This run uses the ASAP7 PDK with modified .lib files. The gates' delay, capacitance and power values were changed, so the results differ from those of the original ASAP7. The other PDK files (.lef, .gds, wire RC) are unchanged.

===== config.mk =====
export PLATFORM = asap7
export DESIGN_NAME = hydration_alert_fsm
export DESIGN_NICKNAME = d
export VERILOG_FILES = /design/src/rtl/hydration_alert_fsm.sv
export SDC_FILE = /design/constraint.sdc
export NUM_CORES = 1
export LEC_CHECK = 0
export CELL_PAD_IN_SITES_DETAIL_PLACEMENT = 0
export CELL_PAD_IN_SITES_GLOBAL_PLACEMENT = 1
export CORE_MARGIN = 2
export CORE_UTILIZATION = 51
export CORNER = TC
export CTS_CLUSTER_DIAMETER = 25
export DETAILED_ROUTE_END_ITERATION = 7
export DONT_BUFFER_PORTS = 1
export PLACE_DENSITY_LB_ADDON = 0.2
export SLEW_MARGIN = 20
export SYNTH_ARGS = -nofsm -noshare
export SYNTH_HDL_FRONTEND = slang
export SYNTH_SLANG_ARGS = --single-unit
export TC_NLDM_LIB_FILES = /design/modified/asap7sc7p5t_AO_RVT_TT_nldm_211120.lib /design/modified/asap7sc7p5t_INVBUF_RVT_TT_nldm_220122.lib /design/modified/asap7sc7p5t_OA_RVT_TT_nldm_211120.lib /design/modified/asap7sc7p5t_SIMPLE_RVT_TT_nldm_211120.lib /design/modified/asap7sc7p5t_SEQ_RVT_TT_nldm_220123.lib

===== constraint.sdc =====
# times in ps, capacitances in fF
create_clock -name clk -period 470 [get_ports clk]
set_clock_uncertainty 5 [all_clocks]
set_input_delay 47 -clock clk [delete_from_list [all_inputs] [get_ports clk]]
set_output_delay 47 -clock clk [all_outputs]
set_load 10 [all_outputs]

===== src/rtl/hydration_alert_fsm.sv =====
// Dehydration/activity alert controller: per-sensor debounce, ranked state
// selection with minimum dwell before de-escalation, buzzer mute and a
// saturating SEVERE-entry counter. All outputs are registered.
module hydration_alert_fsm #(
  parameter int unsigned N_SENSORS    = 6,
  parameter int unsigned DEBOUNCE     = 4,
  parameter int unsigned HOLD_CYCLES  = 8,
  parameter int unsigned LIGHT_THRESH = 2
) (
  input  logic                 clk,
  input  logic                 rst_n,
  input  logic                 enable,
  input  logic [N_SENSORS-1:0] sensor_inputs,
  input  logic                 ack,
  output logic [5:0]           actuator_outputs,
  output logic [1:0]           state_code,
  output logic [7:0]           alarm_count
);

  localparam int unsigned CW = (DEBOUNCE > 1) ? $clog2(DEBOUNCE) : 1;
  localparam int unsigned DW = $clog2(HOLD_CYCLES + 1);
  localparam int unsigned PW = $clog2(N_SENSORS + 1);

  localparam logic [1:0] ST_IDLE     = 2'b00;
  localparam logic [1:0] ST_LIGHT    = 2'b01;
  localparam logic [1:0] ST_SEVERE   = 2'b10;
  localparam logic [1:0] ST_ACTIVITY = 2'b11;

  localparam logic [5:0] ACT_IDLE     = 6'b000000;
  localparam logic [5:0] ACT_LIGHT    = 6'b101100;
  localparam logic [5:0] ACT_ACTIVITY = 6'b101110;
  localparam logic [5:0] ACT_SEVERE   = 6'b111111;

  logic [N_SENSORS-1:0] f_q, f_d;
  logic [CW-1:0]        cnt_q [N_SENSORS];
  logic [CW-1:0]        cnt_d [N_SENSORS];
  logic [1:0]           state_q, state_d;
  logic [DW-1:0]        dwell_q, dwell_d;
  logic                 mute_q, mute_d;
  logic [7:0]           alarm_q, alarm_d;
  logic [5:0]           act_q, act_d;
  logic [PW-1:0]        pop;
  logic [1:0]           target;

  // Severity rank; the state encoding itself is not ordered.
  function automatic logic [1:0] rank_of(input logic [1:0] st);
    logic [1:0] r;
    case (st)
      ST_LIGHT:    r = 2'd1;
      ST_ACTIVITY: r = 2'd2;
      ST_SEVERE:   r = 2'd3;
      default:     r = 2'd0;
    endcase
    return r;
  endfunction

  // Actuator pattern for a state; bit0 is the buzzer.
  function automatic logic [5:0] pattern_of(input logic [1:0] st, input logic mute);
    logic [5:0] p;
    case (st)
      ST_LIGHT:    p = ACT_LIGHT;
      ST_ACTIVITY: p = ACT_ACTIVITY;
      ST_SEVERE:   p = mute ? (ACT_SEVERE & 6'b111110) : ACT_SEVERE;
      default:     p = ACT_IDLE;
    endcase
    return p;
  endfunction

  // Next-state: debounce, target selection, transitions, sleep and counter.
  always_comb begin
    f_d     = f_q;
    state_d = state_q;
    dwell_d = dwell_q;
    mute_d  = mute_q;
    alarm_d = alarm_q;
    pop     = '0;
    target  = ST_IDLE;
    for (int i = 0; i < int'(N_SENSORS); i++) begin
      cnt_d[i] = cnt_q[i];
    end

    for (int i = 0; i < int'(N_SENSORS); i++) begin
      pop = pop + PW'(f_q[i]);
    end

    if (f_q[4] && f_q[0]) begin
      target = ST_SEVERE;
    end else if (f_q[5]) begin
      target = ST_ACTIVITY;
    end else if (pop >= PW'(LIGHT_THRESH)) begin
      target = ST_LIGHT;
    end

    for (int i = 0; i < int'(N_SENSORS); i++) begin
      if (sensor_inputs[i] == f_q[i]) begin
        cnt_d[i] = '0;
      end else if (cnt_q[i] == CW'(DEBOUNCE - 1)) begin
        f_d[i]   = sensor_inputs[i];
        cnt_d[i] = '0;
      end else begin
        cnt_d[i] = cnt_q[i] + CW'(1);
      end
    end

    if (rank_of(target) > rank_of(state_q)) begin
      state_d = target;
      dwell_d = '0;
    end else if ((rank_of(target) < rank_of(state_q)) && (dwell_q == DW'(HOLD_CYCLES))) begin
      state_d = target;
      dwell_d = '0;
    end else if (dwell_q != DW'(HOLD_CYCLES)) begin
      dwell_d = dwell_q + DW'(1);
    end

    // Mute only survives while SEVERE is held; any exit or entry clears it.
    if ((state_q == ST_SEVERE) && (state_d == ST_SEVERE)) begin
      mute_d = mute_q | ack;
    end else begin
      mute_d = 1'b0;
    end

    if (!enable) begin
      f_d     = '0;
      state_d = ST_IDLE;
      dwell_d = '0;
      mute_d  = 1'b0;
      for (int i = 0; i < int'(N_SENSORS); i++) begin
        cnt_d[i] = '0;
      end
    end

    if ((state_d == ST_SEVERE) && (state_q != ST_SEVERE) && (alarm_q != 8'hFF)) begin
      alarm_d = alarm_q + 8'd1;
    end

    act_d = pattern_of(state_d, mute_d);
  end

  // State and output registers.
  always_ff @(posedge clk or negedge rst_n) begin
    if (!rst_n) begin
      f_q     <= '0;
      state_q <= ST_IDLE;
      dwell_q <= '0;
      mute_q  <= 1'b0;
      alarm_q <= '0;
      act_q   <= ACT_IDLE;
      for (int i = 0; i < int'(N_SENSORS); i++) begin
        cnt_q[i] <= '0;
      end
    end else begin
      f_q     <= f_d;
      state_q <= state_d;
      dwell_q <= dwell_d;
      mute_q  <= mute_d;
      alarm_q <= alarm_d;
      act_q   <= act_d;
      for (int i = 0; i < int'(N_SENSORS); i++) begin
        cnt_q[i] <= cnt_d[i];
      end
    end
  end

  assign actuator_outputs = act_q;
  assign state_code       = state_q;
  assign alarm_count      = alarm_q;

endmodule


===== asap7_excerpts/config.mk =====
# Excerpt of asap7/config.mk
# A value set with ?= is a default, which the design's own settings replace.
export DONT_USE_CELLS          = *x1p*_ASAP7* *xp*_ASAP7*
export DONT_USE_CELLS          += SDF* ICG*
export MIN_ROUTING_LAYER       ?= M2
export MIN_CLK_ROUTING_LAYER   ?= M4
export MAX_ROUTING_LAYER       ?= M7

===== asap7_excerpts/tech.lef =====
# Excerpt of asap7/lef/asap7_tech_1x_201209.lef
LAYER M1
  TYPE ROUTING ;
  DIRECTION VERTICAL ;
  PITCH 0.036 ;
  WIDTH 0.018 ;
END M1
LAYER M2
  TYPE ROUTING ;
  DIRECTION HORIZONTAL ;
  WIDTH 0.018 ;
  PITCH 0.045 0.036 ;
END M2
LAYER M3
  TYPE ROUTING ;
  DIRECTION VERTICAL ;
  PITCH 0.036 ;
  WIDTH 0.018 ;
END M3
LAYER M4
  TYPE ROUTING ;
  DIRECTION HORIZONTAL ;
  PITCH 0.048 ;
  WIDTH 0.024 ;
END M4
LAYER M5
  TYPE ROUTING ;
  DIRECTION VERTICAL ;
  PITCH 0.048 ;
  WIDTH 0.024 ;
END M5
LAYER M6
  TYPE ROUTING ;
  DIRECTION HORIZONTAL ;
  PITCH 0.064 ;
  WIDTH 0.032 ;
END M6
LAYER M7
  TYPE ROUTING ;
  DIRECTION VERTICAL ;
  PITCH 0.064 ;
  WIDTH 0.032 ;
  TYPE ROUTING ;
  DIRECTION VERTICAL ;
END M7
# Excerpt of asap7/lef/asap7sc7p5t_28_R_1x_220121a.lef
SITE asap7sc7p5t
  CLASS CORE ;
  SIZE 0.054 BY 0.270 ;
END asap7sc7p5t

===== asap7_excerpts/setRC.tcl =====
# Excerpt of asap7/setRC.tcl
# Resistance in kohm and capacitance in fF, per um of wire. Final timing uses extracted values instead.
set_layer_rc -layer M2 -resistance 4.62311E-02 -capacitance 1.84542E-01
set_layer_rc -layer M3 -resistance 3.63251E-02 -capacitance 1.53955E-01
set_layer_rc -layer M4 -resistance 2.03083E-02 -capacitance 1.89434E-01
set_layer_rc -layer M5 -resistance 1.93005E-02 -capacitance 1.71593E-01
set_layer_rc -layer M6 -resistance 1.18619E-02 -capacitance 1.76146E-01
set_layer_rc -layer M7 -resistance 1.25311E-02 -capacitance 1.47030E-01
set_wire_rc -signal -resistance 3.23151E-02 -capacitance 1.73323E-01
set_wire_rc -clock -resistance 5.13971E-02 -capacitance 1.44549E-01

===== asap7_excerpts/modified/cells.lib =====
/* Modified .lib (not the original ASAP7 values) */
/* Excerpt of the modified library that the flow read. It holds, for a selection of cell families,
   the type with the most instances after synthesis (run 1). Some cells of the worst setup path
   after layout (run 1) are included. Delay tables are given for some arcs of that path, cut to the
   rows and columns near its slews and loads. Where several tables fit an arc's edges, the slowest
   sets its delay; tables that set no delay on this path are left out. Further tables are examples,
   with their first few index points only. All files have the units and conditions of the first.
   Other cells, attributes and tables are omitted. */
/* /design/modified/asap7sc7p5t_AO_RVT_TT_nldm_211120.lib (modified) */
library (asap7sc7p5t_AO_RVT_TT_nldm_211120) {
  delay_model : table_lookup;
  capacitive_load_unit (1,ff);
  leakage_power_unit : "1pW";
  time_unit : "1ps";
  voltage_unit : "1V";
  input_threshold_pct_fall : 50;
  input_threshold_pct_rise : 50;
  nom_voltage : 0.7;
  output_threshold_pct_fall : 50;
  output_threshold_pct_rise : 50;
  slew_lower_threshold_pct_fall : 10;
  slew_lower_threshold_pct_rise : 10;
  slew_upper_threshold_pct_fall : 90;
  slew_upper_threshold_pct_rise : 90;
  lu_table_template (delay_template_7x7_x1) {
    variable_1 : input_net_transition;
    variable_2 : total_output_net_capacitance;
  }
  cell (AO31x2_ASAP7_75t_R) {
    area : 0.23328;
    leakage_power () {
      value : 117.07;
    }
    pin (Y) {
      direction : output;
      function : "(A1 * A2 * A3) + (B)";
      max_capacitance : 92.16;
      timing () {
        related_pin : "A2";
        timing_sense : positive_unate;
        timing_type : combinational;
        cell_rise (delay_template_7x7_x1) {
          index_1 ("20, 40, 80");
          index_2 ("1.44, 2.88");
          values ( \
            "39.2699, 45.123", \
            "45.6301, 51.6144", \
            "54.9723, 61.0226" \
          );
        }
      }
      timing () {
        related_pin : "B";
        timing_sense : positive_unate;
        timing_type : combinational;
        when : "(A1 * A2 * !A3)";
        cell_rise (delay_template_7x7_x1) {
          index_1 ("40, 80, 160");
          index_2 ("1.44, 2.88, 5.76");
          values ( \
            "54.8424, 61.3402, 72.1362", \
            "69.897, 76.8678, 88.0363", \
            "91.6211, 99.3126, 111.113" \
          );
        }
      }
    }
    pin (A1) {
      direction : input;
      capacitance : 1.10756;
    }
    pin (A2) {
      direction : input;
      capacitance : 1.03094;
    }
    pin (A3) {
      direction : input;
      capacitance : 1.02065;
    }
    pin (B) {
      direction : input;
      capacitance : 0.911775;
    }
  }
}
/* /design/modified/asap7sc7p5t_INVBUF_RVT_TT_nldm_220122.lib (modified) */
library (asap7sc7p5t_INVBUF_RVT_TT_nldm_211120) {
  lu_table_template (delay_template_7x7_x1) {
    variable_1 : input_net_transition;
    variable_2 : total_output_net_capacitance;
  }
  cell (BUFx2_ASAP7_75t_R) {
    area : 0.0729;
    leakage_power () {
      value : 46.3848;
    }
    pin (Y) {
      direction : output;
      function : "A";
      max_capacitance : 92.16;
      timing () {
        related_pin : "A";
        timing_sense : positive_unate;
        timing_type : combinational;
        cell_rise (delay_template_7x7_x1) {
          index_1 ("5, 10, 20");
          index_2 ("1.44, 2.88");
          values ( \
            "31.7073, 37.9152", \
            "35.0357, 41.1131", \
            "41.0842, 47.2028" \
          );
        }
      }
    }
    pin (A) {
      direction : input;
      capacitance : 0.539622;
    }
  }
  cell (INVx1_ASAP7_75t_R) {
    area : 0.04374;
    leakage_power () {
      value : 34.2764;
    }
    pin (Y) {
      direction : output;
      function : "!A";
      max_capacitance : 46.08;
      timing () {
        related_pin : "A";
        timing_sense : negative_unate;
        timing_type : combinational;
        cell_rise (delay_template_7x7_x1) {
          index_1 ("5, 10");
          index_2 ("0.72, 1.44, 2.88");
          values ( \
            "10.4989, 14.9587, 23.6748", \
            "13.223, 17.6562, 26.3156" \
          );
        }
      }
    }
    pin (A) {
      direction : input;
      capacitance : 0.787309;
    }
  }
}
/* /design/modified/asap7sc7p5t_OA_RVT_TT_nldm_211120.lib (modified) */
library (asap7sc7p5t_OA_RVT_TT_nldm_211120) {
  lu_table_template (delay_template_7x7_x1) {
    variable_1 : input_net_transition;
    variable_2 : total_output_net_capacitance;
  }
  cell (OAI21x1_ASAP7_75t_R) {
    area : 0.11664;
    leakage_power () {
      value : 72.8442;
    }
    pin (Y) {
      direction : output;
      function : "(!A1 * !A2) + (!B)";
      max_capacitance : 46.08;
      timing () {
        related_pin : "A2";
        timing_sense : negative_unate;
        timing_type : combinational;
        cell_rise (delay_template_7x7_x1) {
          index_1 ("40, 80, 160");
          index_2 ("2.88, 5.76, 11.52");
          values ( \
            "38.5135, 54.3648, 85.3301", \
            "49.022, 67.7642, 100.182", \
            "64.1616, 87.1651, 126.157" \
          );
        }
      }
    }
    pin (A1) {
      direction : input;
      capacitance : 1.49062;
    }
    pin (A2) {
      direction : input;
      capacitance : 1.27635;
    }
    pin (B) {
      direction : input;
      capacitance : 1.67592;
    }
  }
}
/* /design/modified/asap7sc7p5t_SIMPLE_RVT_TT_nldm_211120.lib (modified) */
library (asap7sc7p5t_SIMPLE_RVT_TT_nldm_211120) {
  lu_table_template (delay_template_7x7_x1) {
    variable_1 : input_net_transition;
    variable_2 : total_output_net_capacitance;
  }
  power_lut_template (power_template_7x7_x1) {
    variable_1 : input_transition_time;
    variable_2 : total_output_net_capacitance;
  }
  cell (AND3x1_ASAP7_75t_R) {
    area : 0.08748;
    leakage_power () {
      value : 38.2888;
    }
    pin (Y) {
      direction : output;
      function : "(A * B * C)";
      max_capacitance : 46.08;
      timing () {
        related_pin : "A";
        timing_sense : positive_unate;
        timing_type : combinational;
        cell_rise (delay_template_7x7_x1) {
          index_1 ("40, 80");
          index_2 ("1.44, 2.88");
          values ( \
            "37.8985, 45.0262", \
            "45.0889, 52.275" \
          );
        }
      }
      internal_power () {
        related_pin : "C";
        rise_power (power_template_7x7_x1) {
          index_1 ("5, 10, 20");
          index_2 ("0.72, 1.44");
          values ( \
            "0.0548054, 0.0571961", \
            "0.0530032, 0.0552843", \
            "0.0503462, 0.0524159" \
          );
        }
      }
    }
    pin (A) {
      direction : input;
      capacitance : 0.636935;
    }
    pin (B) {
      direction : input;
      capacitance : 0.597256;
    }
    pin (C) {
      direction : input;
      capacitance : 0.596473;
    }
  }
  cell (MAJx2_ASAP7_75t_R) {
    area : 0.13122;
    leakage_power () {
      value : 82.5892;
    }
    pin (Y) {
      direction : output;
      function : "(A * B) + (A * C) + (B * C)";
      max_capacitance : 92.16;
      timing () {
        related_pin : "A";
        timing_sense : positive_unate;
        timing_type : combinational;
        cell_rise (delay_template_7x7_x1) {
          index_1 ("5, 10, 20");
          index_2 ("1.44, 2.88, 5.76");
          values ( \
            "22.6788, 26.703, 33.5359", \
            "24.2225, 28.2388, 35.0714", \
            "27.6077, 31.6083, 38.4401" \
          );
        }
      }
    }
    pin (A) {
      direction : input;
      capacitance : 0.723118;
    }
    pin (B) {
      direction : input;
      capacitance : 1.36453;
    }
    pin (C) {
      direction : input;
      capacitance : 1.1604;
    }
  }
  cell (NAND2x1_ASAP7_75t_R) {
    area : 0.08748;
    leakage_power () {
      value : 34.6695;
    }
    pin (Y) {
      direction : output;
      function : "(!A) + (!B)";
      max_capacitance : 46.08;
      timing () {
        related_pin : "A";
        timing_sense : negative_unate;
        timing_type : combinational;
        cell_rise (delay_template_7x7_x1) {
          index_1 ("5, 10, 20");
          index_2 ("0.72, 1.44, 2.88");
          values ( \
            "16.3958, 21.0793, 30.214", \
            "19.1061, 23.9433, 33.0476", \
            "24.8861, 29.6321, 38.8492" \
          );
        }
      }
    }
    pin (A) {
      direction : input;
      capacitance : 1.11891;
    }
    pin (B) {
      direction : input;
      capacitance : 1.11907;
    }
  }
  cell (NOR2x2_ASAP7_75t_R) {
    area : 0.1458;
    leakage_power () {
      value : 62.3679;
    }
    pin (Y) {
      direction : output;
      function : "(!A * !B)";
      max_capacitance : 92.16;
      timing () {
        related_pin : "A";
        timing_sense : negative_unate;
        timing_type : combinational;
        cell_rise (delay_template_7x7_x1) {
          index_1 ("5, 10");
          index_2 ("1.44, 2.88");
          values ( \
            "14.5141, 18.9656", \
            "16.8351, 21.3154" \
          );
        }
      }
    }
    pin (A) {
      direction : input;
      capacitance : 2.29764;
    }
    pin (B) {
      direction : input;
      capacitance : 2.44049;
    }
  }
  cell (OR3x1_ASAP7_75t_R) {
    area : 0.08748;
    leakage_power () {
      value : 51.369;
    }
    pin (Y) {
      direction : output;
      function : "(A) + (B) + (C)";
      max_capacitance : 46.08;
      timing () {
        related_pin : "A";
        timing_sense : positive_unate;
        timing_type : combinational;
        cell_rise (delay_template_7x7_x1) {
          index_1 ("5, 10, 20");
          index_2 ("0.72, 1.44");
          values ( \
            "18.3605, 22.5837", \
            "20.673, 24.8882", \
            "24.6405, 28.8659" \
          );
        }
      }
    }
    pin (A) {
      direction : input;
      capacitance : 0.573764;
    }
    pin (B) {
      direction : input;
      capacitance : 0.53647;
    }
    pin (C) {
      direction : input;
      capacitance : 0.536748;
    }
  }
  cell (TIEHIx1_ASAP7_75t_R) {
    area : 0.04374;
    leakage_power () {
      value : 0.333197;
    }
    pin (H) {
      direction : output;
      function : "1";
    }
  }
  cell (XNOR2x1_ASAP7_75t_R) {
    area : 0.17496;
    pin (Y) {
      direction : output;
      function : "(A * B) + (!A * !B)";
      max_capacitance : 46.08;
      timing () {
        related_pin : "B";
        timing_sense : positive_unate;
        timing_type : combinational;
        when : "A";
        cell_rise (delay_template_7x7_x1) {
          index_1 ("20, 40, 80");
          index_2 ("0.72, 1.44, 2.88");
          values ( \
            "37.4392, 40.7663, 46.6073", \
            "43.561, 47.0341, 53.055", \
            "52.921, 56.5213, 62.6334" \
          );
        }
      }
    }
    pin (A) {
      direction : input;
      capacitance : 1.80828;
    }
    pin (B) {
      direction : input;
      capacitance : 1.80446;
    }
  }
  cell (XNOR2x2_ASAP7_75t_R) {
    area : 0.16038;
    leakage_power () {
      value : 113.538;
    }
    pin (Y) {
      direction : output;
      function : "(A * B) + (!A * !B)";
      max_capacitance : 92.16;
      internal_power () {
        related_pin : "B";
        when : "!A";
        rise_power (power_template_7x7_x1) {
          index_1 ("5, 10, 20");
          index_2 ("1.44, 2.88");
          values ( \
            "0.401547, 0.407974", \
            "0.3983, 0.404461", \
            "0.39352, 0.39968" \
          );
        }
      }
    }
    pin (A) {
      direction : input;
      capacitance : 1.15746;
    }
    pin (B) {
      direction : input;
      capacitance : 1.11901;
    }
  }
}
/* /design/modified/asap7sc7p5t_SEQ_RVT_TT_nldm_220123.lib (modified) */
library (asap7sc7p5t_SEQ_RVT_TT_nldm_220123) {
  lu_table_template (delay_template_7x7) {
    variable_1 : input_net_transition;
    variable_2 : total_output_net_capacitance;
  }
  power_lut_template (passive_power_template_7x1) {
    variable_1 : input_transition_time;
  }
  cell (DFFASRHQNx1_ASAP7_75t_R) {
    area : 0.37908;
    leakage_power () {
      value : 164.476;
    }
    pin (QN) {
      direction : output;
      function : "IQN";
      max_capacitance : 46.08;
      timing () {
        related_pin : "CLK";
        timing_sense : non_unate;
        timing_type : rising_edge;
        cell_fall (delay_template_7x7) {
          index_1 ("40, 80");
          index_2 ("2.88, 5.76, 11.52");
          values ( \
            "89.67, 105.121, 130.003", \
            "99.1239, 114.579, 139.465" \
          );
        }
      }
    }
    pin (CLK) {
      direction : input;
      capacitance : 0.59714;
      internal_power () {
        when : "(!D * !RESETN * !SETN * !QN)";
        rise_power (passive_power_template_7x1) {
          index_1 ("5, 10, 20");
          values ( \
            "0.146858, 0.145259, 0.142575" \
          );
        }
      }
    }
    pin (D) {
      direction : input;
      capacitance : 0.724566;
    }
    pin (RESETN) {
      direction : input;
      capacitance : 0.954329;
    }
    pin (SETN) {
      direction : input;
      capacitance : 1.39249;
    }
    ff (IQN,IQNN) {
      clear : "!SETN";
      clocked_on : "CLK";
      next_state : "!D";
      preset : "!RESETN";
    }
  }
}

The following results are with the modified .lib, not the original.
**The excerpt's cells in the synthesized netlist (run 1)**

Instances and area:

| cell | count | area (um^2) |
|---|---|---|
| DFFASRHQNx1 | 36 | 13.647 |
| AND3x1 | 26 | 2.274 |
| INVx1 | 19 | 0.831 |
| OR3x1 | 16 | 1.400 |
| XNOR2x2 | 9 | 1.443 |
| OAI21x1 | 9 | 1.050 |
| XNOR2x1 | 6 | 1.050 |
| AO31x2 | 4 | 0.933 |
| NAND2x1 | 4 | 0.350 |
| BUFx2 | 4 | 0.292 |
| NOR2x2 | 2 | 0.292 |
| MAJx2 | 1 | 0.131 |
| TIEHIx1 | 1 | 0.044 |
| other types (18) | 43 | 5.059 |
| total | 180 | 28.796 |

**Slew, load and delay along the final worst setup path (run 1)**

Extracted parasitics: loads include the wires, and delays are computed at the effective capacitance, not at the whole load.

- Kind: reg-to-reg
- Launch clock arrival: 106.4 ps

Arc by arc:

| cell | pins | edge in and out | input wire delay (ps) | input transition (ps) | fanout | load (fF) | cell delay (ps) |
|---|---|---|---|---|---|---|---|
| DFFASRHQNx1 | CLK -> QN | rise -> fall | 0.0 | 69.8 | 5 | 4.89 | 107.3 |
| OAI21x1 | A2 -> Y | fall -> rise | 0.2 | 61.7 | 4 | 3.52 | 48.0 |
| AO31x2 | B -> Y | rise -> rise | 0.3 | 63.3 | 1 | 1.28 | 62.8 |
| AO31x2 | A2 -> Y | rise -> rise | 0.1 | 23.2 | 2 | 1.74 | 41.4 |
| AO221x2 | A1 -> Y | rise -> rise | 0.1 | 24.5 | 4 | 6.29 | 79.2 |
| AND3x1 | A -> Y | rise -> rise | 0.3 | 58.4 | 1 | 1.92 | 43.5 |
| XNOR2x1 | B -> Y | rise -> rise | 0.1 | 26.3 | 1 | 1.05 | 40.9 |

- Arrival time: 531.0 ps
- Required time: 547.1 ps
- Slack: 16.1 ps

The following results are with the modified .lib, not the original.
==> run_results.csv, run 1 <==
group,metric,value,unit
layout,area_growth,19.5,%
synth,syn_area_per_cell,0.160,sq um
critical_path,reg2regPathDepth,6,
pwr,seqPwrFrac,0.308,
synth,synthAdderAreaFrac,0.00456,
placed_design,post-dp-hpwl,357,um
sta,layout_min_cycle_time,454,ps
synth,synthTopCellsByArea,"DFFASRHQNx1 47%, AND3x1 7.9%, XNOR2x2 5.0%",
global_routing,grt_use_total,0.0436,
clocking,clk-insertion-delay-late,107,ps
critical_path,crit_buf_inv,0,
placed_design,globalplace.congestion,0.538,
clocking,numCtsBuffers,5,
critical_path,arrival,531,ps
synth,synth_top_cell_by_area,"DFFASRHQNx1",
global_routing,grt-ovfl-total,0,
sta,rsz0062_at_grt,"no",
clocking,cts.sinks,36,
pwr,power_switching,0.0728,mW
die,initial_core_util,0.530,
critical_path,cpMostUsedCell,"AO31x2",
routing,ant_nets,0,
sta,tightest_slew,216,ps
critical_path,r2r_end,"alarm_count[0]",
global_routing,grt_pass1_vias,1783,
synth,synth_seq_cells,36,
clocking,clock_path_buffers,2,
synth,synth_xor_area_frac,0.120,
synth,ys_top_cells_by_count,"36 x DFFASRHQNx1, 26 x AND3x1, 19 x INVx1, 16 x OR3x1",
synth,synthArstFlopShare,1.00,
pwr,p_int,0.0693,mW
die,core_region_area,54.3,sq um
clocking,cts-root-buf,"BUFx2",
sta,post-route-period-util,0.966,
routing,drt_iter0_markers,37,
sta,tns,0,ps
critical_path,cp_data_required_time,547,ps
routing,wl_m3,253,um
pwr,power.clock.fraction,0.397,
clocking,cts_tree,"built",
min_path,min_to,"actuator_outputs[0]",
clocking,clk_pin_slew_worst_paths,70,ps
layout,drive_above_1_share,0.336,
sta,holdWs,14.2,ps
synth,synth_cell_types,31,
sta,slew-limit-headroom,0.326,
pwr,p_comb_frac,0.295,
critical_path,critPathSlowestCell,"DFFASRHQNx1",
die,placementRows,27,
layout,seq_area,13.6,sq um
synth,syn_area,28.8,sq um
global_routing,grt_pass1_wl,783,um
critical_path,cp_max_fo,5,
critical_path,rrSetupSlack,16,ps
critical_path,end_kind,"flop",
min_path,min-delay-path-class,"primary input to flop",
routing,m4RoutedLength,36,um
critical_path,cp_slowest_stage_delay,107,ps
synth,synth-simple-area-share,0.208,
synth,synth_comb_area_leader,"simple AND/OR/NAND/NOR gates",
routing,wl_per_cell,1.58,um
synth,synth_compound_area_frac,0.123,
routing,m2_length,177,um
outcome,status,"finished clean",
pwr,switching_share,0.512,
routing,vias_per_cell,6.06,
routing,vias,1824,
critical_path,regToRegStartpoint,"f_q[0]",
critical_path,timing_worst_setup_path_type,"flop to flop",
die,die_w,11.5,um
run,cap_violations,0,
routing,routed_wl,476,um
die,top_level_ports,26,
layout,nNetsFinal,256,
sta,maxSlewViolCount,0,
critical_path,crit_family,"compound AO/OA/AOI/OAI gates",
die,die_y,11.5,um
pwr,ir_drop,1.48,mV
synth,synth_flop_cell,"DFFASRHQNx1",
routing,drc_errors,0,
pwr,powerDensity,4130,nW/um^2
sta,max_clock_freq,2200,MHz
sta,finalHoldViolCount,0,
synth,synth_cells,180,
layout,antenna_cells,0,
placed_design,numPortBuffers,0,
clocking,cts_htree_levels,2,
critical_path,crit_chain,"OAI21x1, AO31x2, AO31x2, AO221x2, AND3x1, XNOR2x1",
global_routing,grt_max_degree,37,
synth,synth_most_common_cell,"DFFASRHQNx1",
synth,synth.top_cell.area_share,0.474,
critical_path,start_kind,"flop",
min_path,min_from,"ack",
layout,fillers,295,
pwr,p_leak,11.7,nW
synth,yosysWarningCount,1,
synth,seq_area_frac_synth,0.474,
min_path,hold_depth,4,
routing,drt_first_pass_iters,2,
die,die-area,133,sq um
layout,multi_input_area,13.1,sq um
sta,setup_viol,0,
## worst max path at each step
| stage | from | slack, ps | depth (start not counted) | endpoint |
|---|---|---|---|---|
| 2_1_floorplan | actuator_outputs[1] | 23 | 7 | alarm_count[0] |
| 3_3_place_gp | f_q[0] | 42 | 6 | alarm_count[0] |
| 3_5_place_dp | f_q[0] | 33 | 6 | alarm_count[0] |
| 4_1_cts | f_q[0] | 15 | 6 | alarm_count[0] |
| 5_1_grt | f_q[0] | 8 | 6 | alarm_count[0] |
| 6_report | f_q[0] | 16 | 6 | alarm_count[0] |
## per-stage QoR
step / instances / power, mW / cell area [sq um] / utilization / setup slack [ps]
after floorplan: 215 / 0.0784 / 30.3 / - / 23.2
after global placement: 266 / 0.0793 / 31.6 / 0.581 / 41.8
after detailed placement: 266 / 0.0802 / 31.6 / 0.581 / 33.4
after CTS: 298 / 0.143 / 34.2 / 0.629 / 14.8
after global routing: 301 / 0.148 / 34.4 / 0.633 / 7.93
final: 301 / 0.142 / 34.4 / 0.633 / 16.1
## worst reg2reg max path, stage by stage (launching register included)
cell         delay [ps]
DFFASRHQNx1         107
OAI21x1              48
AO31x2               63
AO31x2               42
AO221x2              79
AND3x1               44
XNOR2x1              41
## registers in the layout (all words and copies together), names as in the netlist
| signal | cells |
|---|---|
| mute_q | 1 |
| actuator_outputs | 4 |
| state_code | 1 |
| dwell_q | 4 |
| alarm_count | 8 |
| f_q | 6 |
| cnt_q | 12 |
## per-layer routing
| metal | up-vias | GRT usage |
|---|---|---|
| M1 | 683 | - |
| M2 | 1041 | 0.0855 |
| M3 | 85 | 0.0946 |
| M4 | 13 | 0.0190 |
| M5 | 2 | 0.0119 |
| M6 | 0 | 0 |
| M7 | - | 0 |
## power groups by stage
stage | Combinational, mW | Sequential [mW] | Clock [mW]
after floorplan | 0.0351 | 0.0433 | 0
after global placement | 0.0348 | 0.0445 | 0
after detailed placement | 0.0354 | 0.0448 | 0
after CTS | 0.0418 | 0.0437 | 0.0573
after global routing | 0.0437 | 0.0443 | 0.0602
final | 0.0419 | 0.0438 | 0.0565
## area by class of cell
type,count,share of cell area
repair buffers,34,0.0809
flip-flops and latches,36,0.397
tie cells,36,0.0458
inverters,22,0.0301
clock buffers,8,0.0199
well taps,54,0.0458
multi-input cells,111,0.381
## kinds of logic after synthesis
kind of cell	count (synthesis)
flip-flops	36
AO/OA/AOI/OAI	25
buffers and inverters	32
XOR/XNOR	21
other	1
adder cells (fa/ha/maj)	1
AND/OR/NAND/NOR	64
## cells in the final DEF, fill, tap and decap left out, types with 6 or more instances in the layout
master        n
BUFx3         9
OR3x1        16
AND3x1       26
XNOR2x1       6
BUFx2        30
OAI21x1       9
DFFASRHQNx1  36
XOR2x2        6
XNOR2x2       9
INVx1        17
TIEHIx1      36
## timing repair
item                       4_1_cts  5_1_grt
setup buffers                    0        0
hold buffers                    24        3
setup endpoints to repair        0        0
hold endpoints to repair        58        4
(Power assumes the default switching activity.)
==> inputs of run 2 (changes only) <==
--- a/config.mk
+++ b/config.mk
@@ -5,14 +5,14 @@
 export SDC_FILE = /design/constraint.sdc
 export NUM_CORES = 1
 export LEC_CHECK = 0
+export BUFFER_PORTS_ARGS = -buffer_cell BUFx4_ASAP7_75t_R
 export CELL_PAD_IN_SITES_DETAIL_PLACEMENT = 0
 export CELL_PAD_IN_SITES_GLOBAL_PLACEMENT = 1
 export CORE_MARGIN = 2
-export CORE_UTILIZATION = 51
+export CORE_UTILIZATION = 48
 export CORNER = TC
 export CTS_CLUSTER_DIAMETER = 25
 export DETAILED_ROUTE_END_ITERATION = 7
-export DONT_BUFFER_PORTS = 1
 export PLACE_DENSITY_LB_ADDON = 0.2
 export SLEW_MARGIN = 20
 export SYNTH_ARGS = -nofsm -noshare
The following results are with the modified .lib, not the original.
==> run 2 against run 1 <==
Design area grew 2.0%. Clock power shrank 15%. Fmax grew 0.58%. Register-to-register slack gained 3 ps. Die area grew 4.1%. Critical path type unchanged.
==> run_results.csv, run 2 (synthesis gave the netlist of run 1 again) <==
group,metric,value,unit
placed_design,dp.cells,293,
layout,final_cells,306,
critical_path,cp_data_required_time,546,ps
die,die_y,11.7,um
critical_path,cp_slowest_stage_delay,102,ps
clocking,cts.sinks,36,
global_routing,grt_max_degree,37,
die,core_region_area,58.0,sq um
critical_path,critPathSlowestCell,"DFFASRHQNx1",
die,die_w,11.7,um
layout,drive_above_1_share,0.340,
sta,max_clock_freq,2220,MHz
pwr,p_leak,12.3,nW
layout,regMostFlops,"cnt_q",
routing,drt_first_pass_iters,4,
pwr,p_int,0.0662,mW
layout,largest_reg_flops,12,
layout,antenna_cells,0,
critical_path,rrSetupSlack,19,ps
routing,drt_iter0_markers,45,
critical_path,cp-startpoint,"f_q[4]",
layout,final_cell_mix,"36 x DFFASRHQNx1, 36 x TIEHIx1, 26 x AND3x1",
sta,tns,0,ps
clocking,cts-root-buf,"BUFx2",
layout,final_core_util,0.605,
sta,tightest_slew,188,ps
critical_path,cp_max_fo,4,
sta,rsz0062_at_grt,"no",
clocking,cts_tree,"built",
clocking,clk_pin_slew_worst_paths,72,ps
critical_path,start_kind,"flop",
global_routing,grt_use_total,0.0431,
clocking,clk-insertion-delay-late,107,ps
outcome,status,"finished clean",
pwr,power_switching,0.0724,mW
global_routing,grt_pass1_vias,1645,
clocking,cts_htree_levels,2,
placed_design,post-dp-hpwl,361,um
critical_path,regToRegStartpoint,"f_q[4]",
routing,vias,1762,
pwr,power,0.139,mW
critical_path,end_kind,"flop",
die,top_level_ports,26,
pwr,switching_share,0.522,
clocking,numCtsBuffers,5,
critical_path,crit_family,"compound AO/OA/AOI/OAI gates",
pwr,p_comb_frac,0.341,
die,initial_core_util,0.497,
critical_path,crit_chain,"OAI21x1, AO31x2, AO31x2, AO221x2, AND3x1, XNOR2x1",
layout,fillers,327,
sta,worst_slack,18.7,ps
layout,nNetsFinal,260,
pwr,ir_drop,1.29,mV
routing,drc_errors,0,
critical_path,timing_worst_setup_path_type,"flop to flop",
pwr,powerDensity,3950,nW/um^2
routing,wl_per_cell,1.53,um
routing,routed_wl,468,um
sta,holdWs,7.16,ps
placed_design,postPlaceCellArea,34.1,sq um
clocking,clock_path_buffers,2,
layout,final_cell_area,35.1,sq um
min_path,min-delay-path-class,"primary input to flop",
routing,ant_nets,0,
sta,setup_viol,0,
placed_design,place_ws,40.4,ps
die,die-area,138,sq um
pwr,seqPwrFrac,0.314,
run,cap_violations,0,
sta,finalHoldViolCount,0,
sta,post-route-period-util,0.960,
sta,maxSlewViolCount,0,
critical_path,cpMostUsedCell,"AO31x2",
critical_path,critPathCapture,"alarm_count[0]",
pwr,power.clock.fraction,0.345,
die,placementRows,28,
critical_path,r2r_end,"alarm_count[0]",
placed_design,numPortBuffers,25,
placed_design,globalplace.congestion,0.535,
sta,layout_min_cycle_time,451,ps
sta,slew-limit-headroom,0.411,
critical_path,reg2regPathDepth,6,
global_routing,grt_pass1_wl,784,um
routing,vias_per_cell,5.76,
clocking,cts-resized-gates,0,
critical_path,cp.depth,6,
layout,area_growth,21.9,%
critical_path,arrival,527,ps
global_routing,grt-ovfl-total,0,
critical_path,crit_buf_inv,0,
-- run 2: layout make-up --
class                           count  area, sq um  share of cell area
Multi-Input combinational cell    111         13.1               0.373
Sequential cell                    36         13.6               0.389
Clock buffer                        6        0.452              0.0129
Inverter                           22         1.02              0.0291
Timing Repair Buffer               38         3.60               0.103
Clock inverter                      1       0.0583             0.00166
Tap cell                           56         1.63              0.0465
Tie cell                           36         1.57              0.0449
-- run 2: worst min-delay path by stage --
stage | startpoint | endpoint | slack (ps) | cells after the start
2_1_floorplan | rst_n | actuator_outputs[0] | 18 | 0
3_3_place_gp | alarm_count[7] | alarm_count[7] | 75 | 1
3_5_place_dp | alarm_count[7] | alarm_count[7] | 74 | 1
4_1_cts | sensor_inputs[5] | f_q[5] | 3 | 3
5_1_grt | sensor_inputs[0] | f_q[0] | 0.9 | 3
6_report | sensor_inputs[1] | f_q[1] | 7 | 3
-- run 2: worst register-to-register path, stage delays in order, from the launching register on --
cell and delay [ps]:
DFFASRHQNx1 102, OAI21x1 52, AO31x2 64, AO31x2 41, AO221x2 79, AND3x1 43, XNOR2x1 39
-- run 2: metal layers --
| layer | global-route usage | vias up | routed length (um) |
|---|---|---|---|
| M7 | 0 | - | 0 |
| M6 | 0 | 0 | 0 |
| M5 | 0.00925 | 0 | 9 |
| M4 | 0.0171 | 13 | 36 |
| M3 | 0.0873 | 61 | 235 |
| M2 | 0.0963 | 996 | 186 |
| M1 | - | 692 | - |
-- run 2: what timing repair did --
item,4_1_cts,5_1_grt
hold endpoints to repair,55,3
hold buffers,3,3
setup buffers,0,0
-- run 2: power groups by stage --
stage	sequential (mW)	combinational [mW]	clock, mW
6_report	0.0435	0.0472	0.0478
5_1_grt	0.0442	0.0493	0.0513
4_1_cts	0.0436	0.0473	0.0486
3_5_place_dp	0.0448	0.0467	0
3_3_place_gp	0.0448	0.0465	0
2_1_floorplan	0.0433	0.0351	0
